### src/rtl/regfile_wb_scheduler.sv
// Register-file write-port scheduler: arbitrates pipeline writeback against
// buffered mul/div results and stalls decode on hazards against them.
//
// Ports:
//   clk, reset          clock; synchronous active-high reset
//   wb_valid/rd/data    pipeline writeback request
//   wb_hold             pipeline must hold its WB stage this cycle
//   md_issue/issue_rd   decode issued a mul/div op targeting issue_rd
//   md_valid/rd/data    mul/div result handshake (md_ready = FIFO not full)
//   dec_rs1/rs2/rd      decode operands checked against the busy scoreboard
//   dec_stall           decode hazard against an outstanding mul/div rd
//   RegWrite/Rd/...     registered write port to Reg_File
module regfile_wb_scheduler #(
  parameter int XLEN         = 32,
  parameter int STARVE_LIMIT = 4
) (
  input  logic            clk,
  input  logic            reset,
  input  logic            wb_valid,
  input  logic [4:0]      wb_rd,
  input  logic [XLEN-1:0] wb_data,
  output logic            wb_hold,
  input  logic            md_issue,
  input  logic [4:0]      md_issue_rd,
  input  logic            md_valid,
  input  logic [4:0]      md_rd,
  input  logic [XLEN-1:0] md_data,
  output logic            md_ready,
  input  logic [4:0]      dec_rs1,
  input  logic [4:0]      dec_rs2,
  input  logic [4:0]      dec_rd,
  output logic            dec_stall,
  output logic            RegWrite,
  output logic [4:0]      Rd,
  output logic [XLEN-1:0] Write_data
);

  localparam int SW = $clog2(STARVE_LIMIT) + 1;
  localparam logic [SW-1:0] STARVE_MAX = SW'(STARVE_LIMIT - 1);

  logic [4:0]      q_rd   [2];
  logic [XLEN-1:0] q_data [2];
  logic            head;
  logic            tail;
  logic [1:0]      count;

  logic            empty;
  logic            full;
  logic            push;
  logic            pop;
  logic            wb_req;
  logic            grant_wb;
  logic            starve_fire;
  logic [SW-1:0]   starve;
  logic [31:0]     busy;
  logic [31:0]     busy_set;
  logic [31:0]     busy_clr;
  logic [4:0]      head_rd;
  logic [XLEN-1:0] head_data;

  assign empty     = (count == 2'd0);
  assign full      = (count == 2'd2);
  assign md_ready  = !full;
  // rd==0 results complete the handshake but are never buffered
  assign push      = md_valid && !full && (md_rd != 5'd0);
  assign wb_req    = wb_valid && (wb_rd != 5'd0);
  assign head_rd   = q_rd[head];
  assign head_data = q_data[head];

  always_comb begin
    pop      = 1'b0;
    grant_wb = 1'b0;
    if (wb_hold) begin
      pop = !empty;
    end else if (wb_req) begin
      grant_wb = 1'b1;
    end else begin
      pop = !empty;
    end
  end

  assign starve_fire = !empty && !pop && (starve == STARVE_MAX);

  // set is ORed after clear so a same-cycle reissue keeps the bit
  assign busy_set = (md_issue && md_issue_rd != 5'd0)
                    ? (32'd1 << md_issue_rd) : 32'd0;
  assign busy_clr = pop ? (32'd1 << head_rd) : 32'd0;

  assign dec_stall = busy[dec_rs1] | busy[dec_rs2] | busy[dec_rd];

  always_ff @(posedge clk) begin
    if (push) begin
      q_rd[tail]   <= md_rd;
      q_data[tail] <= md_data;
    end
  end

  always_ff @(posedge clk) begin
    if (reset) begin
      head       <= 1'b0;
      tail       <= 1'b0;
      count      <= 2'd0;
      starve     <= '0;
      wb_hold    <= 1'b0;
      busy       <= 32'd0;
      RegWrite   <= 1'b0;
      Rd         <= 5'd0;
      Write_data <= '0;
    end else begin
      if (push) tail <= ~tail;
      if (pop)  head <= ~head;
      case ({push, pop})
        2'b10:   count <= count + 2'd1;
        2'b01:   count <= count - 2'd1;
        default: count <= count;
      endcase
      if (empty || pop || starve_fire) starve <= '0;
      else starve <= starve + SW'(1);
      wb_hold  <= starve_fire;
      busy     <= ((busy & ~busy_clr) | busy_set) & ~32'd1;
      RegWrite <= grant_wb | pop;
      if (grant_wb) begin
        Rd         <= wb_rd;
        Write_data <= wb_data;
      end else if (pop) begin
        Rd         <= head_rd;
        Write_data <= head_data;
      end
    end
  end

endmodule

### config.mk
export PLATFORM = asap7
export DESIGN_NAME = regfile_wb_scheduler
export DESIGN_NICKNAME = d
export VERILOG_FILES = /design/src/rtl/regfile_wb_scheduler.sv
export SDC_FILE = /design/constraint.sdc
export NUM_CORES = 1
export LEC_CHECK = 0
export ABC_AREA = 1
export BUFFER_PORTS_ARGS = -buffer_cell BUFx2_ASAP7_75t_R
export CORE_UTILIZATION = 46
export CORNER = BC
export DETAILED_ROUTE_END_ITERATION = 8
export PLACE_DENSITY = 0.68
export SLEW_MARGIN = 15
export SYNTH_ARGS = -nofsm -noshare
export SYNTH_HDL_FRONTEND = slang
export SYNTH_SLANG_ARGS = --single-unit
### constraint.sdc
# times in ps, capacitances in fF
create_clock -name clk -period 230 [get_ports clk]
set_input_delay 34.5 -clock clk [delete_from_list [all_inputs] [get_ports clk]]
set_output_delay 34.5 -clock clk [all_outputs]
set_load 3 [all_outputs]
### asap7_excerpts/config.mk
# Excerpt of asap7/config.mk
# The design's config.mk overrides what is set with ?=.
export DONT_USE_CELLS          = *x1p*_ASAP7* *xp*_ASAP7*
export DONT_USE_CELLS          += SDF* ICG*
export IO_PLACER_H             ?= M4
export IO_PLACER_V             ?= M5
export MIN_ROUTING_LAYER       ?= M2
export MIN_CLK_ROUTING_LAYER   ?= M4
export MAX_ROUTING_LAYER       ?= M7
### asap7_excerpts/tech.lef
# Excerpt of asap7/lef/asap7_tech_1x_201209.lef
LAYER M2
  TYPE ROUTING ;
  DIRECTION HORIZONTAL ;
  WIDTH 0.018 ;
  PITCH 0.045 0.036 ;
END M2
LAYER M3
  TYPE ROUTING ;
  DIRECTION VERTICAL ;
  PITCH 0.036 ;
  WIDTH 0.018 ;
END M3
LAYER M4
  TYPE ROUTING ;
  DIRECTION HORIZONTAL ;
  PITCH 0.048 ;
  WIDTH 0.024 ;
END M4
LAYER M5
  TYPE ROUTING ;
  DIRECTION VERTICAL ;
  PITCH 0.048 ;
  WIDTH 0.024 ;
END M5
LAYER M6
  TYPE ROUTING ;
  DIRECTION HORIZONTAL ;
  PITCH 0.064 ;
  WIDTH 0.032 ;
END M6
LAYER M7
  TYPE ROUTING ;
  DIRECTION VERTICAL ;
  PITCH 0.064 ;
  WIDTH 0.032 ;
  TYPE ROUTING ;
  DIRECTION VERTICAL ;
END M7
# Excerpt of asap7/lef/asap7sc7p5t_28_R_1x_220121a.lef
SITE asap7sc7p5t
  CLASS CORE ;
  SIZE 0.054 BY 0.270 ;
END asap7sc7p5t
### asap7_excerpts/setRC.tcl
# Excerpt of asap7/setRC.tcl
# kohm/um and fF/um, for estimates until the routed wires are extracted.
set_layer_rc -layer M2 -resistance 4.62311E-02 -capacitance 1.84542E-01
set_layer_rc -layer M3 -resistance 3.63251E-02 -capacitance 1.53955E-01
set_layer_rc -layer M4 -resistance 2.03083E-02 -capacitance 1.89434E-01
set_layer_rc -layer M5 -resistance 1.93005E-02 -capacitance 1.71593E-01
set_layer_rc -layer M6 -resistance 1.18619E-02 -capacitance 1.76146E-01
set_layer_rc -layer M7 -resistance 1.25311E-02 -capacitance 1.47030E-01
set_wire_rc -signal -resistance 3.23151E-02 -capacitance 1.73323E-01
set_wire_rc -clock -resistance 5.13971E-02 -capacitance 1.44549E-01
### asap7_excerpts/cells.lib
/* Excerpt of the cell library that the flow read, with its values unchanged. It holds, for a
   selection of cell families, the type with the most total area after synthesis. It also covers
   part of the worst setup path after synthesis. Delay tables are given for some arcs of that path,
   cut to the rows and columns near its slews and loads. The other tables are samples, cut to their
   first index points. Units and nominal conditions, the same in each file, are given once. Other
   cells, attributes and tables are omitted. */
/* asap7/lib/NLDM/asap7sc7p5t_AO_RVT_FF_nldm_211120.lib.gz */
library (asap7sc7p5t_AO_RVT_FF_nldm_211120) {
  delay_model : table_lookup;
  capacitive_load_unit (1,ff);
  leakage_power_unit : "1pW";
  time_unit : "1ps";
  voltage_unit : "1V";
  input_threshold_pct_fall : 50;
  input_threshold_pct_rise : 50;
  nom_temperature : 0;
  nom_voltage : 0.77;
  output_threshold_pct_fall : 50;
  output_threshold_pct_rise : 50;
  slew_lower_threshold_pct_fall : 10;
  slew_lower_threshold_pct_rise : 10;
  slew_upper_threshold_pct_fall : 90;
  slew_upper_threshold_pct_rise : 90;
  operating_conditions (PVT_0P77V_0C) {
    process : 1;
    temperature : 0;
    voltage : 0.77;
  }
  lu_table_template (delay_template_7x7_x1) {
    variable_1 : input_net_transition;
    variable_2 : total_output_net_capacitance;
  }
  cell (AO21x1_ASAP7_75t_R) {
    area : 0.08748;
    leakage_power () {
      value : 82.0151;
    }
    pin (Y) {
      direction : output;
      function : "(A1 * A2) + (B)";
    }
    pin (A1) {
      direction : input;
      capacitance : 0.620008;
    }
    pin (A2) {
      direction : input;
      capacitance : 0.634173;
    }
    pin (B) {
      direction : input;
      capacitance : 0.634463;
    }
  }
  cell (AOI21x1_ASAP7_75t_R) {
    area : 0.11664;
    pin (Y) {
      direction : output;
      function : "(!A1 * !B) + (!A2 * !B)";
      timing () {
        related_pin : "A2";
        timing_sense : negative_unate;
        timing_type : combinational;
        cell_rise (delay_template_7x7_x1) {
          index_1 ("10, 20, 40");
          index_2 ("0.36, 0.72, 1.44");
          values ( \
            "7.76555, 8.77546, 10.6628", \
            "9.39493, 10.5845, 12.7651", \
            "11.7534, 13.1869, 15.8286" \
          );
        }
      }
    }
    pin (A1) {
      direction : input;
      capacitance : 1.23979;
    }
    pin (A2) {
      direction : input;
      capacitance : 1.08977;
    }
    pin (B) {
      direction : input;
      capacitance : 1.24162;
    }
  }
}
/* asap7/lib/NLDM/asap7sc7p5t_INVBUF_RVT_FF_nldm_220122.lib.gz */
library (asap7sc7p5t_INVBUF_RVT_FF_nldm_211120) {
  lu_table_template (delay_template_7x7_x1) {
    variable_1 : input_net_transition;
    variable_2 : total_output_net_capacitance;
  }
  cell (BUFx2_ASAP7_75t_R) {
    area : 0.0729;
    pin (Y) {
      direction : output;
      function : "A";
      timing () {
        related_pin : "A";
        timing_sense : positive_unate;
        timing_type : combinational;
        cell_fall (delay_template_7x7_x1) {
          index_1 ("20, 40");
          index_2 ("5.76, 11.52");
          values ( \
            "24.1683, 31.066", \
            "29.1814, 36.1697" \
          );
        }
      }
    }
    pin (A) {
      direction : input;
      capacitance : 0.577042;
    }
  }
  cell (BUFx3_ASAP7_75t_R) {
    area : 0.08748;
    pin (Y) {
      direction : output;
      function : "A";
      timing () {
        related_pin : "A";
        timing_sense : positive_unate;
        timing_type : combinational;
        cell_rise (delay_template_7x7_x1) {
          index_1 ("5, 10");
          index_2 ("5.76, 11.52, 23.04");
          values ( \
            "16.1685, 21.4832, 31.7658", \
            "17.6644, 22.9715, 33.2555" \
          );
        }
      }
    }
    pin (A) {
      direction : input;
      capacitance : 0.693513;
    }
  }
  cell (INVx2_ASAP7_75t_R) {
    area : 0.05832;
    pin (Y) {
      direction : output;
      function : "!A";
      timing () {
        related_pin : "A";
        timing_sense : negative_unate;
        timing_type : combinational;
        cell_fall (delay_template_7x7_x1) {
          index_1 ("5, 10, 20");
          index_2 ("5.76, 11.52");
          values ( \
            "9.5891, 16.3103", \
            "11.1566, 17.8942", \
            "14.151, 21.0103" \
          );
        }
      }
    }
    pin (A) {
      direction : input;
      capacitance : 1.32045;
    }
  }
}
/* asap7/lib/NLDM/asap7sc7p5t_OA_RVT_FF_nldm_211120.lib.gz */
library (asap7sc7p5t_OA_RVT_FF_nldm_211120) {
  lu_table_template (delay_template_7x7_x1) {
    variable_1 : input_net_transition;
    variable_2 : total_output_net_capacitance;
  }
  cell (OAI21x1_ASAP7_75t_R) {
    area : 0.11664;
    leakage_power () {
      value : 91.5746;
    }
    pin (Y) {
      direction : output;
      function : "(!A1 * !A2) + (!B)";
      timing () {
        related_pin : "A2";
        timing_sense : negative_unate;
        timing_type : combinational;
        cell_fall (delay_template_7x7_x1) {
          index_1 ("5, 10, 20");
          index_2 ("0.72, 1.44");
          values ( \
            "6.1407, 7.62529", \
            "7.03989, 8.62288", \
            "8.36556, 10.1542" \
          );
        }
      }
    }
    pin (A1) {
      direction : input;
      capacitance : 1.23921;
    }
    pin (A2) {
      direction : input;
      capacitance : 1.07892;
    }
    pin (B) {
      direction : input;
      capacitance : 1.37889;
    }
  }
}
/* asap7/lib/NLDM/asap7sc7p5t_SIMPLE_RVT_FF_nldm_211120.lib.gz */
library (asap7sc7p5t_SIMPLE_RVT_FF_nldm_250407) {
  lu_table_template (delay_template_7x7) {
    variable_1 : input_net_transition;
    variable_2 : total_output_net_capacitance;
  }
  cell (NAND3x1_ASAP7_75t_R) {
    area : 0.16038;
    pin (Y) {
      direction : output;
      function : "(!A) + (!B) + (!C)";
      timing () {
        related_pin : "A";
        timing_sense : negative_unate;
        timing_type : combinational;
        cell_rise (delay_template_7x7) {
          index_1 ("10, 20");
          index_2 ("2.88, 5.76");
          values ( \
            "14.9172, 22.7867", \
            "18.2093, 26.0992" \
          );
        }
      }
    }
    pin (A) {
      direction : input;
      capacitance : 1.42068;
    }
    pin (B) {
      direction : input;
      capacitance : 1.38196;
    }
    pin (C) {
      direction : input;
      capacitance : 1.33341;
    }
  }
  cell (NOR2x1_ASAP7_75t_R) {
    area : 0.08748;
    cell_leakage_power : 45.8729;
    leakage_power () {
      value : 45.8729;
    }
    pin (Y) {
      direction : output;
      function : "(!A * !B)";
      timing () {
        related_pin : "B";
        timing_sense : negative_unate;
        timing_type : combinational;
        cell_rise (delay_template_7x7) {
          index_1 ("20, 40");
          index_2 ("0.72, 1.44, 2.88");
          values ( \
            "9.11875, 11.9025, 16.3684", \
            "11.4874, 15.1058, 20.9371" \
          );
        }
      }
    }
    pin (A) {
      direction : input;
      capacitance : 1.08944;
    }
    pin (B) {
      direction : input;
      capacitance : 1.10419;
    }
  }
}
/* asap7/lib/NLDM/asap7sc7p5t_SEQ_RVT_FF_nldm_220123.lib */
library (asap7sc7p5t_SEQ_RVT_FF_nldm_220123) {
  power_lut_template (passive_power_template_7x1) {
    variable_1 : input_transition_time;
  }
  cell (DFFHQNx1_ASAP7_75t_R) {
    area : 0.2916;
    leakage_power () {
      value : 150.698;
    }
    pin (QN) {
      direction : output;
      function : "IQN";
    }
    pin (CLK) {
      direction : input;
      capacitance : 0.52201;
      internal_power () {
        when : "(!D * !QN)";
        fall_power (passive_power_template_7x1) {
          index_1 ("5, 10");
          values ( \
            "0.729938, 0.724046" \
          );
        }
      }
    }
    pin (D) {
      direction : input;
      capacitance : 0.62135;
    }
    ff (IQN,IQNN) {
      clocked_on : "CLK";
      next_state : "!D";
    }
  }
}
# Cells and area after synthesis, for the excerpt's cell types
# synth_cells_by_type
lib_cell	n	total_area_um2
DFFHQNx1	152	44.323
AO21x1	144	12.597
OAI21x1	83	9.681
NOR2x1	109	9.535
AOI21x1	64	7.465
BUFx2	65	4.738
BUFx3	10	0.875
INVx2	6	0.350
NAND3x1	1	0.160
other types (17)	436	35.298
all cells	1070	125.024

# Cell delays on the worst setup path before layout
# OpenSTA, ideal clock, no wires.
# synth_launch
kind	input-to-output
input_arrival_ps	34.5
# synth_arcs
lib_cell	pins	edges	input_transition_ps	fanout	load_cap_fF	cell_delay_ps
BUFx3	A to Y	rise to rise	0.0	7	7.42	16.2
INVx2	A to Y	rise to fall	17.8	7	7.17	15.2
BUFx2	A to Y	fall to fall	20.7	10	10.52	30.1
NOR2x1	B to Y	fall to rise	28.9	1	1.08	11.7
OAI21x1	A2 to Y	rise to fall	15.2	1	1.09	8.6
AOI21x1	A2 to Y	fall to rise	16.2	1	1.08	10.9
OAI21x1	A2 to Y	rise to fall	16.8	1	1.09	8.8
AOI21x1	A2 to Y	fall to rise	11.0	1	1.05	9.8
NOR2x1	A to Y	rise to fall	12.3	1	1.42	10.9
NAND3x1	A to Y	fall to rise	12.5	1	3.00	16.1
# synth_capture
arrival_time_ps	172.8
required_time_ps	195.5
path_slack_ps	22.7

==> results.tsv <==
stage	metric	value	unit
clock_tree	cts_buffers	17	
sta	fin_crit	248.3	ps
sta	slew-limit-headroom	68.85	%
sta	finalHoldViolations	0	
floorplan	initial_core_util	47.01	%
logic_synthesis	synth_top_area_share	35.45	%
detailed_routing	drt-vias-per-instance	6.888	
sta	worstMarginPinSlew	99.68	ps
critical_path	arrival	214	ps
placed_design	dpl_cell_area	135.9	µm²
grt	grt_pass1_vias	9131	
power_and_ir_drop	pwr-share-comb	28.4	%
placed_design	place_hpwl	1990	µm
power_and_ir_drop	power_density	21690	mW/mm²
placed_design	port_buffers	139	
grt	grt_first_pass_wirelength	4435	µm
grt	busiest_layer	M2	
detailed_routing	drtIter0Drc	208	
clock_tree	cts_tree	done	
logic_synthesis	avgSynthCellArea	0.1168	µm²
hold_path	min_path_type	in -> reg	
logic_synthesis	synth_comb_area_leader	compound AO/OA/AOI/OAI gates	
critical_path	worst-path-max-fanout	4	
sta	setup_ws	-18.32	ps
placed_design	routabilityCongestion	0.5717	
logic_synthesis	netlist_top_cells_area	DFFHQNx1, AO21x1, OAI21x1	
logic_synthesis	synth_area	125.0	µm²
clock_tree	h-tree-depth	4	
layout	final_cell_mix	BUFx2, AO21x1, DFFHQNx1	
floorplan	die_w	18.49	µm
run_status	violations	negative setup slack	
detailed_routing	first_pass_iters	4	
logic_synthesis	ys_types	26	
logic_synthesis	synth_top_cell_by_area	DFFHQNx1	
detailed_routing	drc	0	
clock_tree	clk_latency	67	ps
sta	rsz0062_at_grt	true	
run	cap_viol_max_count	0	
logic_synthesis	synthCells	1070	
floorplan	die-area	341.7	µm²
power_and_ir_drop	clock_power_share	30.7	%
layout	synthToLayoutAreaGrowth	20.43	%
detailed_routing	wl_m3	1321	µm
power_and_ir_drop	p_switching	0.001047	W
grt	grtUsagem3	19.44	%
logic_synthesis	yosys.area_share.simple	24.75	%
placed_design	dp_slack	8.597	ps
power_and_ir_drop	p_int	0.002218	W
sta	period_share	108.0	%
logic_synthesis	synth_nets	1169	
clock_tree	cts.sinks	152	
detailed_routing	via_count	9740	
detailed_routing	routed-wl-m4	237	µm
logic_synthesis	synth_compound_area_share	29.54	%
grt	grt_use_total	9.976	%
clock_tree	clk_pin_slew	15	ps
sta	setup_viol	1	
sta	fin_skew	9.176	ps
grt	grt_use_m4	2.555	%
detailed_routing	wirelength_m2	1144	µm
logic_synthesis	ys_ff_latch	152	
clock_tree	cts_root_buf	BUFx4	
logic_synthesis	yosys_warnings	1	
floorplan	row_count	60	
clock_tree	cts_buffer_depth	2	
floorplan	core	265.9	µm²
logic_synthesis	synth_xor_area_share	0.1283	%
critical_path	worstPathRequired	196	ps
layout	final_common_cell	BUFx2	
power_and_ir_drop	total_leakage_power	89.79	nW
sta	slew_viol_final	0	
grt	overflow	0	
critical_path	start_kind	register	
grt	grt_max_degree	44	
sta	fmax	4027	MHz
power_and_ir_drop	total_power	0.003265	W
run_status	status	finished with violations	
detailed_routing	drt_wl_total	2802	µm
layout	diodes	0	
layout	fin_area	150.6	µm²
floorplan	dieHeight	18.49	µm
critical_path	setup.worst_path.class	reg -> out	
power_and_ir_drop	ir_worst_vdd	8222	µV
layout	nNetsFinal	1380	
floorplan	ioPinCount	140	
grt	grtUsagem2	23.82	%
logic_synthesis	yosys.area_share.adder	0	%
sta	totalNegativeSetupSlack	-18.32	ps
critical_path	critPathCaptureType	primary output	
logic_synthesis	seq_area_frac_synth	35.45	%
power_and_ir_drop	switching_share	32.07	%
detailed_routing	detail-route-antenna-nets	0	
power_and_ir_drop	seqPwrFrac	40.9	%
layout	layout-drive-gt1-share	32.30	%
detailed_routing	wl_per_cell	1.982	µm
==> cell families after synthesis <==
family | count (synthesis)
DFF | 152
and+or+nand+nor | 341
buffers and inverters | 222
xor gates and xnor gates | 1
AOI/OAI and AO/OA | 354
==> repair_timing <==
action,in CTS,in global routing
hold endpoints to repair,86,10
resized for setup,6,4
setup endpoints to repair,1,1
hold buffers,85,10
setup buffers,5,1
pin swaps,6,4
==> synthesized netlist by cell type <==
cell      count
INVx3         1
INVx1       135
AO22x1        3
AND2x2       41
NAND2x1      78
NAND3x1       1
BUFx2        65
XOR2x2        1
DFFHQNx1    152
NOR2x1      109
INVx2         6
OAI21x1      83
BUFx6f        5
OR2x2         2
OA21x2       50
AO31x2        1
AO21x1      144
AOI21x1      64
NOR2x2        1
BUFx3        10
AOI22x1       2
AOI211x1      6
OR5x1        31
NOR3x1        1
OA211x2       1
AND3x1       77
==> critical path, cell delays in order, from the launching register on <==
cell	delay, ps
DFFHQNx2	53
NAND2x1	14
AOI21x1	9
NAND2x1	13
AOI21x1	9
NAND2x1	12
OAI21x1	12
NAND3x1	10
BUFx3	16
==> worst paths after layout <==
check	startpoint	endpoint	slack, ps	depth (start not counted)
setup / recovery	busy[7]$_SDFF_PP0_	dec_stall	-18	8
hold / removal	wb_data[8]	Write_data[8]$_SDFFE_PP0P_	1	4
hold reg to reg	starve[2]$_SDFF_PP0_	wb_hold$_SDFF_PP0_	38	1
setup reg to reg	register	busy[25]$_SDFF_PP0_	12	6
==> flip-flops by register name, summed over array words and instances, names as in the netlist, named ones only <==
register,flops
Rd,5
RegWrite,1
q_rd,10
Write_data,32
wb_hold,1
starve,3
count,2
tail,1
q_data,64
busy,31
head,1
==> routing by layer <==
layer	vias to the layer above	part of all wire, %
M2	5142	41
M7	-	0
M3	545	47
M5	0	3.5
M6	0	0
M1	3960	-
M4	93	8.5
==> stage by stage <==
step	util, %	std cells	hold WS, ps
finish	56.62	1414	1.115
global route	56.62	1414	0.1200
CTS	56.29	1403	0.09686
detailed placement	51.12	1281	37.87
global placement	51.12	1281	36.99
floorplan	-	1070	36.46
==> final cells by class <==
class / instances / area [µm²]
Clock inverter: 13 / 3.149
Sequential cell: 152 / 44.47
Multi-Input combinational cell: 696 / 68.03
Timing Repair Buffer: 272 / 21.21
Fill cell: 1452 / 115.4
Tap cell: 120 / 3.499
Inverter: 142 / 6.328
Clock buffer: 19 / 3.878
==> power by group through the flow <==
stage,Combinational [W],Sequential (W),Clock [W]
6_report,0.000926,0.00134,0.00100
3_5_place_dp,0.000887,0.00137,0
3_3_place_gp,0.000884,0.00137,0
4_1_cts,0.000924,0.00134,0.00101
5_1_grt,0.000970,0.00134,0.00104
2_1_floorplan,0.000749,0.00136,0
No activity file was read; power rests on OpenSTA's default activity.
